===== src/rtl/systolic_pkg.sv =====
// Shared types and helpers for the systolic operand feeder: default sizes,
// FSM encoding and the diagonal-skew index function.
package systolic_pkg;

  localparam int N_DEF  = 4;
  localparam int DW_DEF = 32;

  typedef enum logic [1:0] {
    ST_IDLE   = 2'd0,
    ST_CLEAR  = 2'd1,
    ST_STREAM = 2'd2
  } state_e;

  typedef struct packed {
    logic       vld;
    logic [7:0] idx;
  } skew_t;

  // Signed difference keeps k - lane from wrapping when lane > k.
  function automatic skew_t skew_idx(input int k, input int lane, input int n);
    skew_t r;
    int    d;
    d     = k - lane;
    r.vld = (d >= 0) && (d < n);
    r.idx = r.vld ? d[7:0] : 8'd0;
    return r;
  endfunction

endpackage


===== src/rtl/operand_skew_buf.sv =====
// N x N operand store with a skewed edge read mux; TRANSPOSE selects
// row-wise (A, west edge) or column-wise (B, north edge) presentation.
module operand_skew_buf
  import systolic_pkg::*;
#(
  parameter int N         = N_DEF,
  parameter int DW        = DW_DEF,
  parameter bit TRANSPOSE = 1'b0
) (
  input  logic                      clk,
  input  logic                      rst,
  input  logic                      wr_en_i,
  input  logic [$clog2(N)-1:0]      wr_row_i,
  input  logic [$clog2(N)-1:0]      wr_col_i,
  input  logic [DW-1:0]             wr_data_i,
  input  logic [$clog2(3*N):0]      step_i,
  output logic [N*DW-1:0]           edge_o
);

  logic [DW-1:0] mem_q [N][N];
  skew_t         sk;

  always_ff @(posedge clk or posedge rst) begin
    if (rst) begin
      for (int r = 0; r < N; r++) begin
        for (int c = 0; c < N; c++) begin
          mem_q[r][c] <= '0;
        end
      end
    end else if (wr_en_i) begin
      mem_q[wr_row_i][wr_col_i] <= wr_data_i;
    end
  end

  // Lane l at step k carries element k-l of its row/column, or 0 outside the band.
  always_comb begin
    edge_o = '0;
    sk     = '0;
    for (int l = 0; l < N; l++) begin
      sk = skew_idx(int'(step_i), l, N);
      for (int c = 0; c < N; c++) begin
        if (sk.vld && (sk.idx == 8'(c))) begin
          edge_o[l*DW +: DW] = TRANSPOSE ? mem_q[c][l] : mem_q[l][c];
        end
      end
    end
  end

endmodule


===== src/rtl/systolic_feeder.sv =====
// Operand feeder for an N x N systolic MAC grid: buffers A and B, clears the
// grid, then streams skewed, zero-padded rows/columns and flags completion.
module systolic_feeder
  import systolic_pkg::*;
#(
  parameter int N  = N_DEF,
  parameter int DW = DW_DEF
) (
  input  logic                 clk,
  input  logic                 rst,
  input  logic                 wr_en,
  input  logic                 wr_sel,
  input  logic [$clog2(N)-1:0] wr_row,
  input  logic [$clog2(N)-1:0] wr_col,
  input  logic [DW-1:0]        wr_data,
  input  logic                 start,
  output logic [N*DW-1:0]      a_edge,
  output logic [N*DW-1:0]      b_edge,
  output logic                 acc_clr,
  output logic                 busy,
  output logic                 done
);

  localparam int            SW     = $clog2(3*N) + 1;
  localparam logic [SW-1:0] T_LAST = SW'(3*N - 1);

  state_e          state_q;
  logic [SW-1:0]   t_q;
  logic [SW-1:0]   step_d;
  logic [N*DW-1:0] a_edge_q, b_edge_q;
  logic [N*DW-1:0] a_edge_d, b_edge_d;
  logic            acc_clr_q, busy_q, done_q;
  logic            buf_we;

  assign buf_we = wr_en && (state_q == ST_IDLE);

  // Edges are launched one step ahead so they are stable for the whole step.
  assign step_d = (state_q == ST_STREAM) ? t_q + 1'b1 : '0;

  operand_skew_buf #(.N(N), .DW(DW), .TRANSPOSE(1'b0)) u_buf_a (
    .clk       (clk),
    .rst       (rst),
    .wr_en_i   (buf_we && !wr_sel),
    .wr_row_i  (wr_row),
    .wr_col_i  (wr_col),
    .wr_data_i (wr_data),
    .step_i    (step_d),
    .edge_o    (a_edge_d)
  );

  operand_skew_buf #(.N(N), .DW(DW), .TRANSPOSE(1'b1)) u_buf_b (
    .clk       (clk),
    .rst       (rst),
    .wr_en_i   (buf_we && wr_sel),
    .wr_row_i  (wr_row),
    .wr_col_i  (wr_col),
    .wr_data_i (wr_data),
    .step_i    (step_d),
    .edge_o    (b_edge_d)
  );

  always_ff @(posedge clk or posedge rst) begin
    if (rst) begin
      state_q   <= ST_IDLE;
      t_q       <= '0;
      a_edge_q  <= '0;
      b_edge_q  <= '0;
      acc_clr_q <= 1'b0;
      busy_q    <= 1'b0;
      done_q    <= 1'b0;
    end else begin
      case (state_q)
        ST_IDLE: begin
          a_edge_q  <= '0;
          b_edge_q  <= '0;
          done_q    <= 1'b0;
          t_q       <= '0;
          acc_clr_q <= start;
          busy_q    <= start;
          if (start) state_q <= ST_CLEAR;
        end
        ST_CLEAR: begin
          acc_clr_q <= 1'b0;
          t_q       <= '0;
          a_edge_q  <= a_edge_d;
          b_edge_q  <= b_edge_d;
          state_q   <= ST_STREAM;
        end
        ST_STREAM: begin
          if (t_q == T_LAST) begin
            state_q  <= ST_IDLE;
            busy_q   <= 1'b0;
            done_q   <= 1'b0;
            a_edge_q <= '0;
            b_edge_q <= '0;
          end else begin
            t_q      <= step_d;
            a_edge_q <= a_edge_d;
            b_edge_q <= b_edge_d;
            done_q   <= (step_d == T_LAST);
          end
        end
        default: state_q <= ST_IDLE;
      endcase
    end
  end

  assign a_edge  = a_edge_q;
  assign b_edge  = b_edge_q;
  assign acc_clr = acc_clr_q;
  assign busy    = busy_q;
  assign done    = done_q;

endmodule


===== config.mk =====
export PLATFORM = ihp-sg13g2
export DESIGN_NAME = systolic_feeder
export DESIGN_NICKNAME = d
export VERILOG_FILES = /design/src/rtl/systolic_pkg.sv /design/src/rtl/operand_skew_buf.sv /design/src/rtl/systolic_feeder.sv
export SDC_FILE = /design/constraint.sdc
export NUM_CORES = 2
export LEC_CHECK = 0
export ABC_AREA = 0
export ABC_CLOCK_PERIOD_IN_PS = 70300
export BUFFER_PORTS_ARGS = -buffer_cell sg13g2_buf_4
export CELL_PAD_IN_SITES_DETAIL_PLACEMENT = 0
export CELL_PAD_IN_SITES_GLOBAL_PLACEMENT = 1
export CORE_ASPECT_RATIO = 0.6
export CORE_MARGIN = 24
export CORE_UTILIZATION = 57
export CTS_BUF_LIST = sg13g2_buf_8
export DETAILED_ROUTE_END_ITERATION = 16
export PLACE_DENSITY = 0.95
export SLEW_MARGIN = 15
export SYNTH_ARGS = -nofsm -noshare
export SYNTH_HDL_FRONTEND = slang
export SYNTH_SLANG_ARGS = --single-unit
export TNS_END_PERCENT = 10

===== constraint.sdc =====
create_clock -name clk -period 70.3 [get_ports clk]
set_clock_uncertainty 0.2 [all_clocks]
set_input_delay 14.06 -clock clk [delete_from_list [all_inputs] [get_ports clk]]
set_output_delay 14.06 -clock clk [all_outputs]
set_load 0.05 [all_outputs]

===== ihp-sg13g2_excerpts/config.mk =====
# From ihp-sg13g2/config.mk (excerpt)
# The design's config.mk overrides what is set with ?=.
export DONT_USE_CELLS += \
sg13g2_lgcp_1 \
sg13g2_sighold \
sg13g2_slgcp_1 \
sg13g2_dfrbp_2
export CORE_MARGIN ?= 17.5
export PLACE_DENSITY ?= 0.65
export MIN_ROUTING_LAYER    ?= Metal2
export MAX_ROUTING_LAYER    ?= Metal5

===== ihp-sg13g2_excerpts/tech.lef =====
# From ihp-sg13g2/lef/sg13g2_tech.lef (excerpt)
LAYER Metal1
  TYPE ROUTING ;
  DIRECTION HORIZONTAL ;
  PITCH 0.42 ;
  WIDTH 0.16 ;
END Metal1
LAYER Metal2
  TYPE ROUTING ;
  DIRECTION VERTICAL ;
  PITCH 0.48 ;
  WIDTH 0.20 ;
END Metal2
LAYER Metal3
  TYPE ROUTING ;
  DIRECTION HORIZONTAL ;
  PITCH 0.42 ;
  WIDTH 0.20 ;
END Metal3
LAYER Metal4
  TYPE ROUTING ;
  DIRECTION VERTICAL ;
  PITCH 0.48 ;
  WIDTH 0.20 ;
END Metal4
LAYER Metal5
  TYPE ROUTING ;
  DIRECTION HORIZONTAL ;
  PITCH 0.42 ;
  WIDTH 0.20 ;
END Metal5
# From ihp-sg13g2/lef/sg13g2_stdcell.lef (excerpt)
SITE CoreSite
  CLASS CORE ;
  SIZE 0.48 BY 3.78 ;
END CoreSite

===== ihp-sg13g2_excerpts/setRC.tcl =====
# From ihp-sg13g2/setRC.tcl (excerpt)
# Resistance in kohm and capacitance in pF, per um of wire. Final timing uses extracted values instead.
set_layer_rc -layer Metal2 -resistance 2.53519E-03 -capacitance 1.69121E-04
set_layer_rc -layer Metal3 -resistance 1.54329E-03 -capacitance 1.82832E-04
set_layer_rc -layer Metal4 -resistance 6.31424E-04 -capacitance 1.66454E-04
set_layer_rc -layer Metal5 -resistance 6.84051E-04 -capacitance 8.57431E-05
set_wire_rc -signal -resistance 2.07259E-03 -capacitance 1.73072E-04
set_wire_rc -clock -resistance 2.48603E-03 -capacitance 1.44812E-04

===== ihp-sg13g2_excerpts/cells.lib =====
/* Parts of the Liberty data used for synthesis and timing (excerpt, values as in the source).
   Cells: for some kinds of gate, the type with the most total area after synthesis. Some cells of
   the worst setup path after synthesis are included. Some of that path's arcs have their delay
   table, with only the index points near the path's slews and loads. Of an arc's conditions, only
   those that set its delay on the path are kept. Further tables are examples, with their first few
   index points only. Everything else is left out. */
/* ihp-sg13g2/lib/sg13g2_stdcell_typ_1p20V_25C.lib */
library (sg13g2_stdcell_typ_1p20V_25C) {
  delay_model : table_lookup;
  capacitive_load_unit (1,pf);
  leakage_power_unit : "1pW";
  time_unit : "1ns";
  voltage_unit : "1V";
  nom_temperature : 25;
  nom_voltage : 1.2;
  operating_conditions (sg13g2_stdcell_typ_1p20V_25C) {
    process : 1;
    temperature : 25;
    voltage : 1.2;
  }
  power_lut_template (POWER_7x7ds1) {
    variable_1 : input_transition_time;
    variable_2 : total_output_net_capacitance;
  }
  lu_table_template (TIMING_DELAY_7x7ds1) {
    variable_1 : input_net_transition;
    variable_2 : total_output_net_capacitance;
  }
  power_lut_template (passive_POWER_7x1ds1) {
    variable_1 : input_transition_time;
  }
  cell (sg13g2_buf_4) {
    area : 14.5152;
    pin (X) {
      direction : "output";
      function : "A";
      timing () {
        related_pin : "A";
        timing_sense : positive_unate;
        timing_type : combinational;
        cell_fall (TIMING_DELAY_7x7ds1) {
          index_1 ("0.0186, 0.0966");
          index_2 ("0.001, 0.0936, 0.156");
          values ( \
            "0.0624446, 0.126646, 0.162059", \
            "0.0998451, 0.165055, 0.200625" \
          );
        }
      }
    }
    pin (A) {
      direction : "input";
      capacitance : 0.00370215;
    }
  }
  cell (sg13g2_dfrbpq_1) {
    area : 48.9888;
    cell_leakage_power : 510.516;
    pin (Q) {
      direction : "output";
      function : "IQ";
    }
    pin (CLK) {
      direction : "input";
      capacitance : 0.00276968;
      internal_power () {
        rise_power (passive_POWER_7x1ds1) {
          index_1 ("0.0186, 0.0966");
          values ( \
            "0.0110468, 0.0106605" \
          );
        }
      }
    }
    pin (D) {
      direction : "input";
      capacitance : 0.00141962;
    }
    pin (RESET_B) {
      direction : "input";
      capacitance : 0.00508666;
    }
    ff (IQ,IQN) {
      clear : "RESET_B'";
      clocked_on : "CLK";
      next_state : "D";
    }
  }
  cell (sg13g2_mux2_1) {
    area : 18.144;
    cell_leakage_power : 246.339;
    pin (X) {
      direction : "output";
      function : "(!S*A0)+(S*A1)";
      timing () {
        related_pin : "S";
        timing_sense : negative_unate;
        timing_type : combinational;
        when : "(A0 * !A1)";
        cell_rise (TIMING_DELAY_7x7ds1) {
          index_1 ("0.0186, 0.0966");
          index_2 ("0.001, 0.0234, 0.039");
          values ( \
            "0.115562, 0.184804, 0.228487", \
            "0.148863, 0.218209, 0.261906" \
          );
        }
      }
      internal_power () {
        related_pin : "S";
        rise_power (POWER_7x7ds1) {
          index_1 ("0.0186, 0.0966");
          index_2 ("0.001, 0.0234, 0.039");
          values ( \
            "0.00907677, 0.00945737, 0.00948487", \
            "0.00898543, 0.00934673, 0.00940513" \
          );
        }
      }
    }
    pin (A0) {
      direction : "input";
      capacitance : 0.00278055;
    }
    pin (A1) {
      direction : "input";
      capacitance : 0.00288461;
    }
    pin (S) {
      direction : "input";
      capacitance : 0.00505031;
    }
  }
  cell (sg13g2_nand3_1) {
    area : 9.072;
    cell_leakage_power : 87.1848;
    pin (Y) {
      direction : "output";
      function : "!(A*B*C)";
    }
    pin (A) {
      direction : "input";
      capacitance : 0.00287977;
    }
    pin (B) {
      direction : "input";
      capacitance : 0.00300949;
    }
    pin (C) {
      direction : "input";
      capacitance : 0.00297917;
    }
  }
  cell (sg13g2_nand4_1) {
    area : 10.8864;
    pin (Y) {
      direction : "output";
      function : "!(A*B*C*D)";
      timing () {
        related_pin : "D";
        timing_sense : negative_unate;
        timing_type : combinational;
        cell_fall (TIMING_DELAY_7x7ds1) {
          index_1 ("0.0186, 0.0966, 0.174");
          index_2 ("0.001, 0.0234");
          values ( \
            "0.0829563, 0.26089", \
            "0.108794, 0.289985", \
            "0.1265, 0.313436" \
          );
        }
      }
    }
    pin (A) {
      direction : "input";
      capacitance : 0.00287103;
    }
    pin (B) {
      direction : "input";
      capacitance : 0.00301034;
    }
    pin (C) {
      direction : "input";
      capacitance : 0.00302907;
    }
    pin (D) {
      direction : "input";
      capacitance : 0.00299934;
    }
  }
  cell (sg13g2_nor2b_1) {
    area : 9.072;
    pin (Y) {
      direction : "output";
      function : "!(A+!B_N)";
      timing () {
        related_pin : "B_N";
        timing_sense : positive_unate;
        timing_type : combinational;
        cell_rise (TIMING_DELAY_7x7ds1) {
          index_1 ("0.0186, 0.0966, 0.174");
          index_2 ("0.001, 0.0234");
          values ( \
            "0.0718906, 0.203199", \
            "0.105429, 0.236985", \
            "0.126989, 0.258726" \
          );
        }
      }
    }
    pin (A) {
      direction : "input";
      capacitance : 0.00292348;
    }
    pin (B_N) {
      direction : "input";
      capacitance : 0.00226593;
    }
  }
}

The excerpt's cells in the synthesized netlist

Cells by type:

| library cell                  | count | area of all instances (µm²) |
|---|---|---|
| dfrbpq_1                      | 1290  | 63195.6 |
| mux2_1                        | 1154  | 20938.2 |
| nand3_1                       | 512   | 4644.9 |
| buf_4                         | 125   | 1814.4 |
| nand4_1                       | 9     | 98.0 |
| nor2b_1                       | 10    | 90.7 |
| types not in the excerpt (25) | 1545  | 16991.7 |
| all cells                     | 4645  | 107773.4 |

Worst setup path after synthesis, arc by arc

OpenSTA, ideal clock, no wires.

Path kind: input to register
Input arrival: 14.0600 ns

Arc by arc:

| library cell | pins   | edge in and out | slew at the input (ns) | fanout | output load (pF) | arc delay (ns) |
|---|---|---|---|---|---|---|
| buf_4        | A->X   | rise->rise      | 0.0000                 | 10     | 0.0366           | 0.0899 |
| nor2b_1      | B_N->Y | rise->rise      | 0.0524                 | 1      | 0.0031           | 0.0989 |
| nand4_1      | D->Y   | rise->fall      | 0.0492                 | 1      | 0.0026           | 0.1057 |
| buf_2        | A->X   | fall->fall      | 0.0794                 | 4      | 0.0108           | 0.1028 |
| or3_1        | C->X   | fall->fall      | 0.0318                 | 1      | 0.0036           | 0.1260 |
| buf_4        | A->X   | fall->fall      | 0.0360                 | 5      | 0.0353           | 0.0946 |
| buf_8        | A->X   | fall->fall      | 0.0418                 | 10     | 0.0500           | 0.0914 |
| mux2_1       | S->X   | fall->rise      | 0.0348                 | 1      | 0.0014           | 0.1237 |

Data arrival time: 14.8930 ns
Data required time: 69.9822 ns
Setup slack: 55.0892 ns

==> run summary <==
The power per unit of standard cell area came out at 19.6 nW/um^2. The number of pins with negative max-slew slack in the final report is 0. The wire length per cell after detailed routing came out at about 43 um. The number of antenna violations at the first check in global routing is 0. Static timing analysis puts the maximum clock frequency at 0.0579 GHz. Sequential cells were found to cover between 50% and 60% of the synthesized design area. The die height is 385 um. Setup repair after global routing left no endpoint under its margin. The area inside the core boundary came out at ~190000 um^2. The worst setup path is launched from an input pin. 0 antenna diodes ended up in the layout. The leakage power of the design is 5240 nW. Setup violations remaining at the end of the flow were counted as 0. Yosys instantiated no cell more often than dfrbpq_1. The total congestion overflow after global routing is 0. The layout cell share with drive strength beyond 1 came out at under 10%. After clock tree synthesis, the setup repair step added 0 buffers. The data required time of the worst path is 70400 ps. The sequential cell area is 63200 um^2. The starting density of the core came out at 57.7%. The arrival time at the worst endpoint came out at 17380 ps. Once routing completed, OpenROAD measured the worst setup slack at 53020 ps. The number of warning messages in the yosys log came out at 1. STA classifies the critical path endpoint as an async pin. The clock reaches the later pin of the worst-skew pair after 490 ps.

The distinct cell type count of the synthesized netlist came out at 31. Dividing the synthesized area by the synthesized cell count gives 23.2 um^2. The growth of design area from synthesis to finish is 7.67%. The worst max-slew margin expressed relative to the limit came out at 67.4%.

The maximum count of clock buffers along a single path is 4. The number of gates given a new drive strength after cts came out at 0. The share of Yosys cell area claimed by the top area cell type is 58.6%.

The worst-margin pin slew is 818 ps. The most used flip-flop cell after synthesis is dfrbpq_1. After technology mapping, the gate count stands at between 4000 and 5000. The average via count per standard cell came out at 7.34. The run finished, with violations left. The total wire length after detailed routing is 237000 um. The maximum fanout encountered on the critical timing path is 8. After routing the design area is 116000 um^2.

The setup total negative slack came out at 0 ps. The number of buffer cells added on primary ports came out at about 300. The antenna violation net count after detailed routing is 0.

The post-detailed-placement cell area came out at 111000 um^2. The final reports fail on max-fanout violations. Summing all multi-input logic gate instances after layout gives 36400 um^2.

Max-cap violations in this run came to 0. Clock-pin slew was measured on the worst setup and hold paths at 30 ps. TritonCTS built the clock tree. The number of DRC markers after the initial detailed-route iteration came out at 2171.

Timing analysis after detailed placement gives a worst setup slack of 52600 ps. The origin of the worst min-delay path is a_edge[19]$_DFFE_PP0P_. IR analysis of the VDD net gives a maximum drop of 0.000315 V. The floorplan die width is 609 um. The startpoint of the worst register-to-register path is state_q[1]$_DFFE_PP0P_.

The number of ports placed on the die boundary came out at 300. The number of buffers added by the clock tree synthesis step came out at 211. The count of vias placed by the detailed router is 40100. The number of filler cells placed in the layout came out at about 8400. The floorplan has 88 rows. The number of H-tree levels came out at 5. After clock tree synthesis, the flow added hold-fix buffers numbering 0.

The critical path starts at rst. The final-stage net count came out at 5510. The post-route minimum period came out at 17280 ps. By startpoint and endpoint, the worst setup path is classified as input pin to async pin. The number of search-and-repair iterations in the first detailed-routing pass is 5. The number of global-route vias before repair came out at 42400. In the global route stage, overall resource usage came out at around an eighth. The overall power of the completed layout is 2.27 mW.

At the end of routability-driven placement, the weighted congestion stood at 0.507. The TritonCTS sink count came out at 1290. Entering global routing, the biggest net connects 17 pins. Yosys attributes the largest share of cell area to dfrbpq_1 59%, mux2_1 19%, nand3_1 4.3%.

The synthesized net count came out at approximately 4700. The commonest cells after synthesis are 1290 x dfrbpq_1, 1154 x mux2_1, 512 x nand3_1. The area of the die is 235000 um^2. The max-fanout violation count came out at 1. The half-perimeter wire length after placement came out at between 150000 and 200000 um. The number of failing hold endpoints at the final stage is 0. Counting flops and latches in the post-synthesis netlist gives 1290. The min-delay analysis places its worst path in the category register to register. The flow inserted 0 tap cells. After synthesis the cells add up to 108000 um^2. In the routed design, unresolved DRC markers number 0. The first-pass GRT wire length is ~350000 um. In this run the clock root is driven by a buf_8. The biggest area consumer among synthesized cells is dfrbpq_1. The share of the clock period used by the worst path came out at 24.6%.
registers in the layout, indices dropped and copies added (netlist names):
name           cells
u_buf_a.mem_q    512
u_buf_b.mem_q    512
a_edge           128
b_edge           128
t_q                5
state_q            2
acc_clr            1
busy               1
done               1
cell usage in the layout (no fill, tap or decap):
master	count
nand2b_1	6
and3_1	1
buf_4	299
buf_8	213
mux2_1	1154
nand2b_2	1
buf_1	865
nor2b_1	10
a22oi_1	148
or3_1	68
nand2_2	1
a221oi_1	127
nor4_2	1
a21o_1	126
xor2_1	1
dfrbpq_1	1290
and2_1	71
and4_1	46
o21ai_1	70
inv_1	155
nand2_1	54
inv_4	1
a21oi_1	200
nor2_2	2
nand3_1	512
nand4_1	9
xnor2_1	2
nor3_1	2
nand3b_1	3
nor2_1	29
nor3_2	4
metal layers:
layer / vias to the layer above / routed length, um / GRT usage, %
Metal2: 19700 / 107000 / 27.0
Metal5: - / 395 / 0.0329
Metal4: 31 / 7190 / 0.295
Metal1: 19300 / - / -
Metal3: 1041 / 122000 / 23.7
area by class of cell:
type	count	area share [%]
inverters	154	0.722
clock buffers	213	4.33
flip-flops and latches	1290	54.5
repair buffers	1164	9.15
multi-input cells	2648	31.3
clock inverters	2	0.0141
metrics by stage:
| stage | std cells | util, % | hold WS (ps) |
|---|---|---|---|
| finish | 5471 | 62.2 | 85.6 |
| global route | 5471 | 62.2 | 109 |
| CTS | 5471 | 62.2 | 88.3 |
| detailed placement | 5256 | 59.5 | 80.0 |
| global placement | 5256 | 59.5 | 77.6 |
| floorplan | 4645 | - | 94.0 |
critical path, stage by stage:
cell   delay [ps]
buf_4          60
inv_1         160
buf_1         270
buf_1         240
buf_1         230
buf_1         220
buf_1         230
buf_1         180
buf_1         260
buf_1         250
buf_1         260
buf_1         260
buf_1         220
buf_1         230
buf_1         260
where the power goes:
part	internal [mW]	switching [mW]
sequential	1.28	0.0810
combinational	0.190	0.309
clock	0.224	0.184
kinds of logic after synthesis:
kind of cell	Yosys count	synth area share, %
AO/OA/AOI/OAI	671	6.96
XOR/XNOR	3	0.0404
buffers and inverters	707	7.63
flip-flops	1290	58.6
multiplexers	1154	19.4
AND/OR/NAND/NOR	820	7.30
worst paths after layout:
check,end,slack (ps),depth (start not counted)
setup / recovery,u_buf_a.mem_q[491]$_DFFE_PP0P_,53020,15
hold / removal,a_edge[19]$_DFFE_PP0P_,90,2
setup reg to reg,b_edge[86]$_DFFE_PP0P_,66810,15
hold reg to reg,a_edge[19]$_DFFE_PP0P_,90,2
max in group clk,u_buf_a.mem_q[306]$_DFFE_PP0P_,54090,10
min in group asynchronous,a_edge[67]$_DFFE_PP0P_,13750,2
Note: power is estimated with default switching activity, not from simulation.
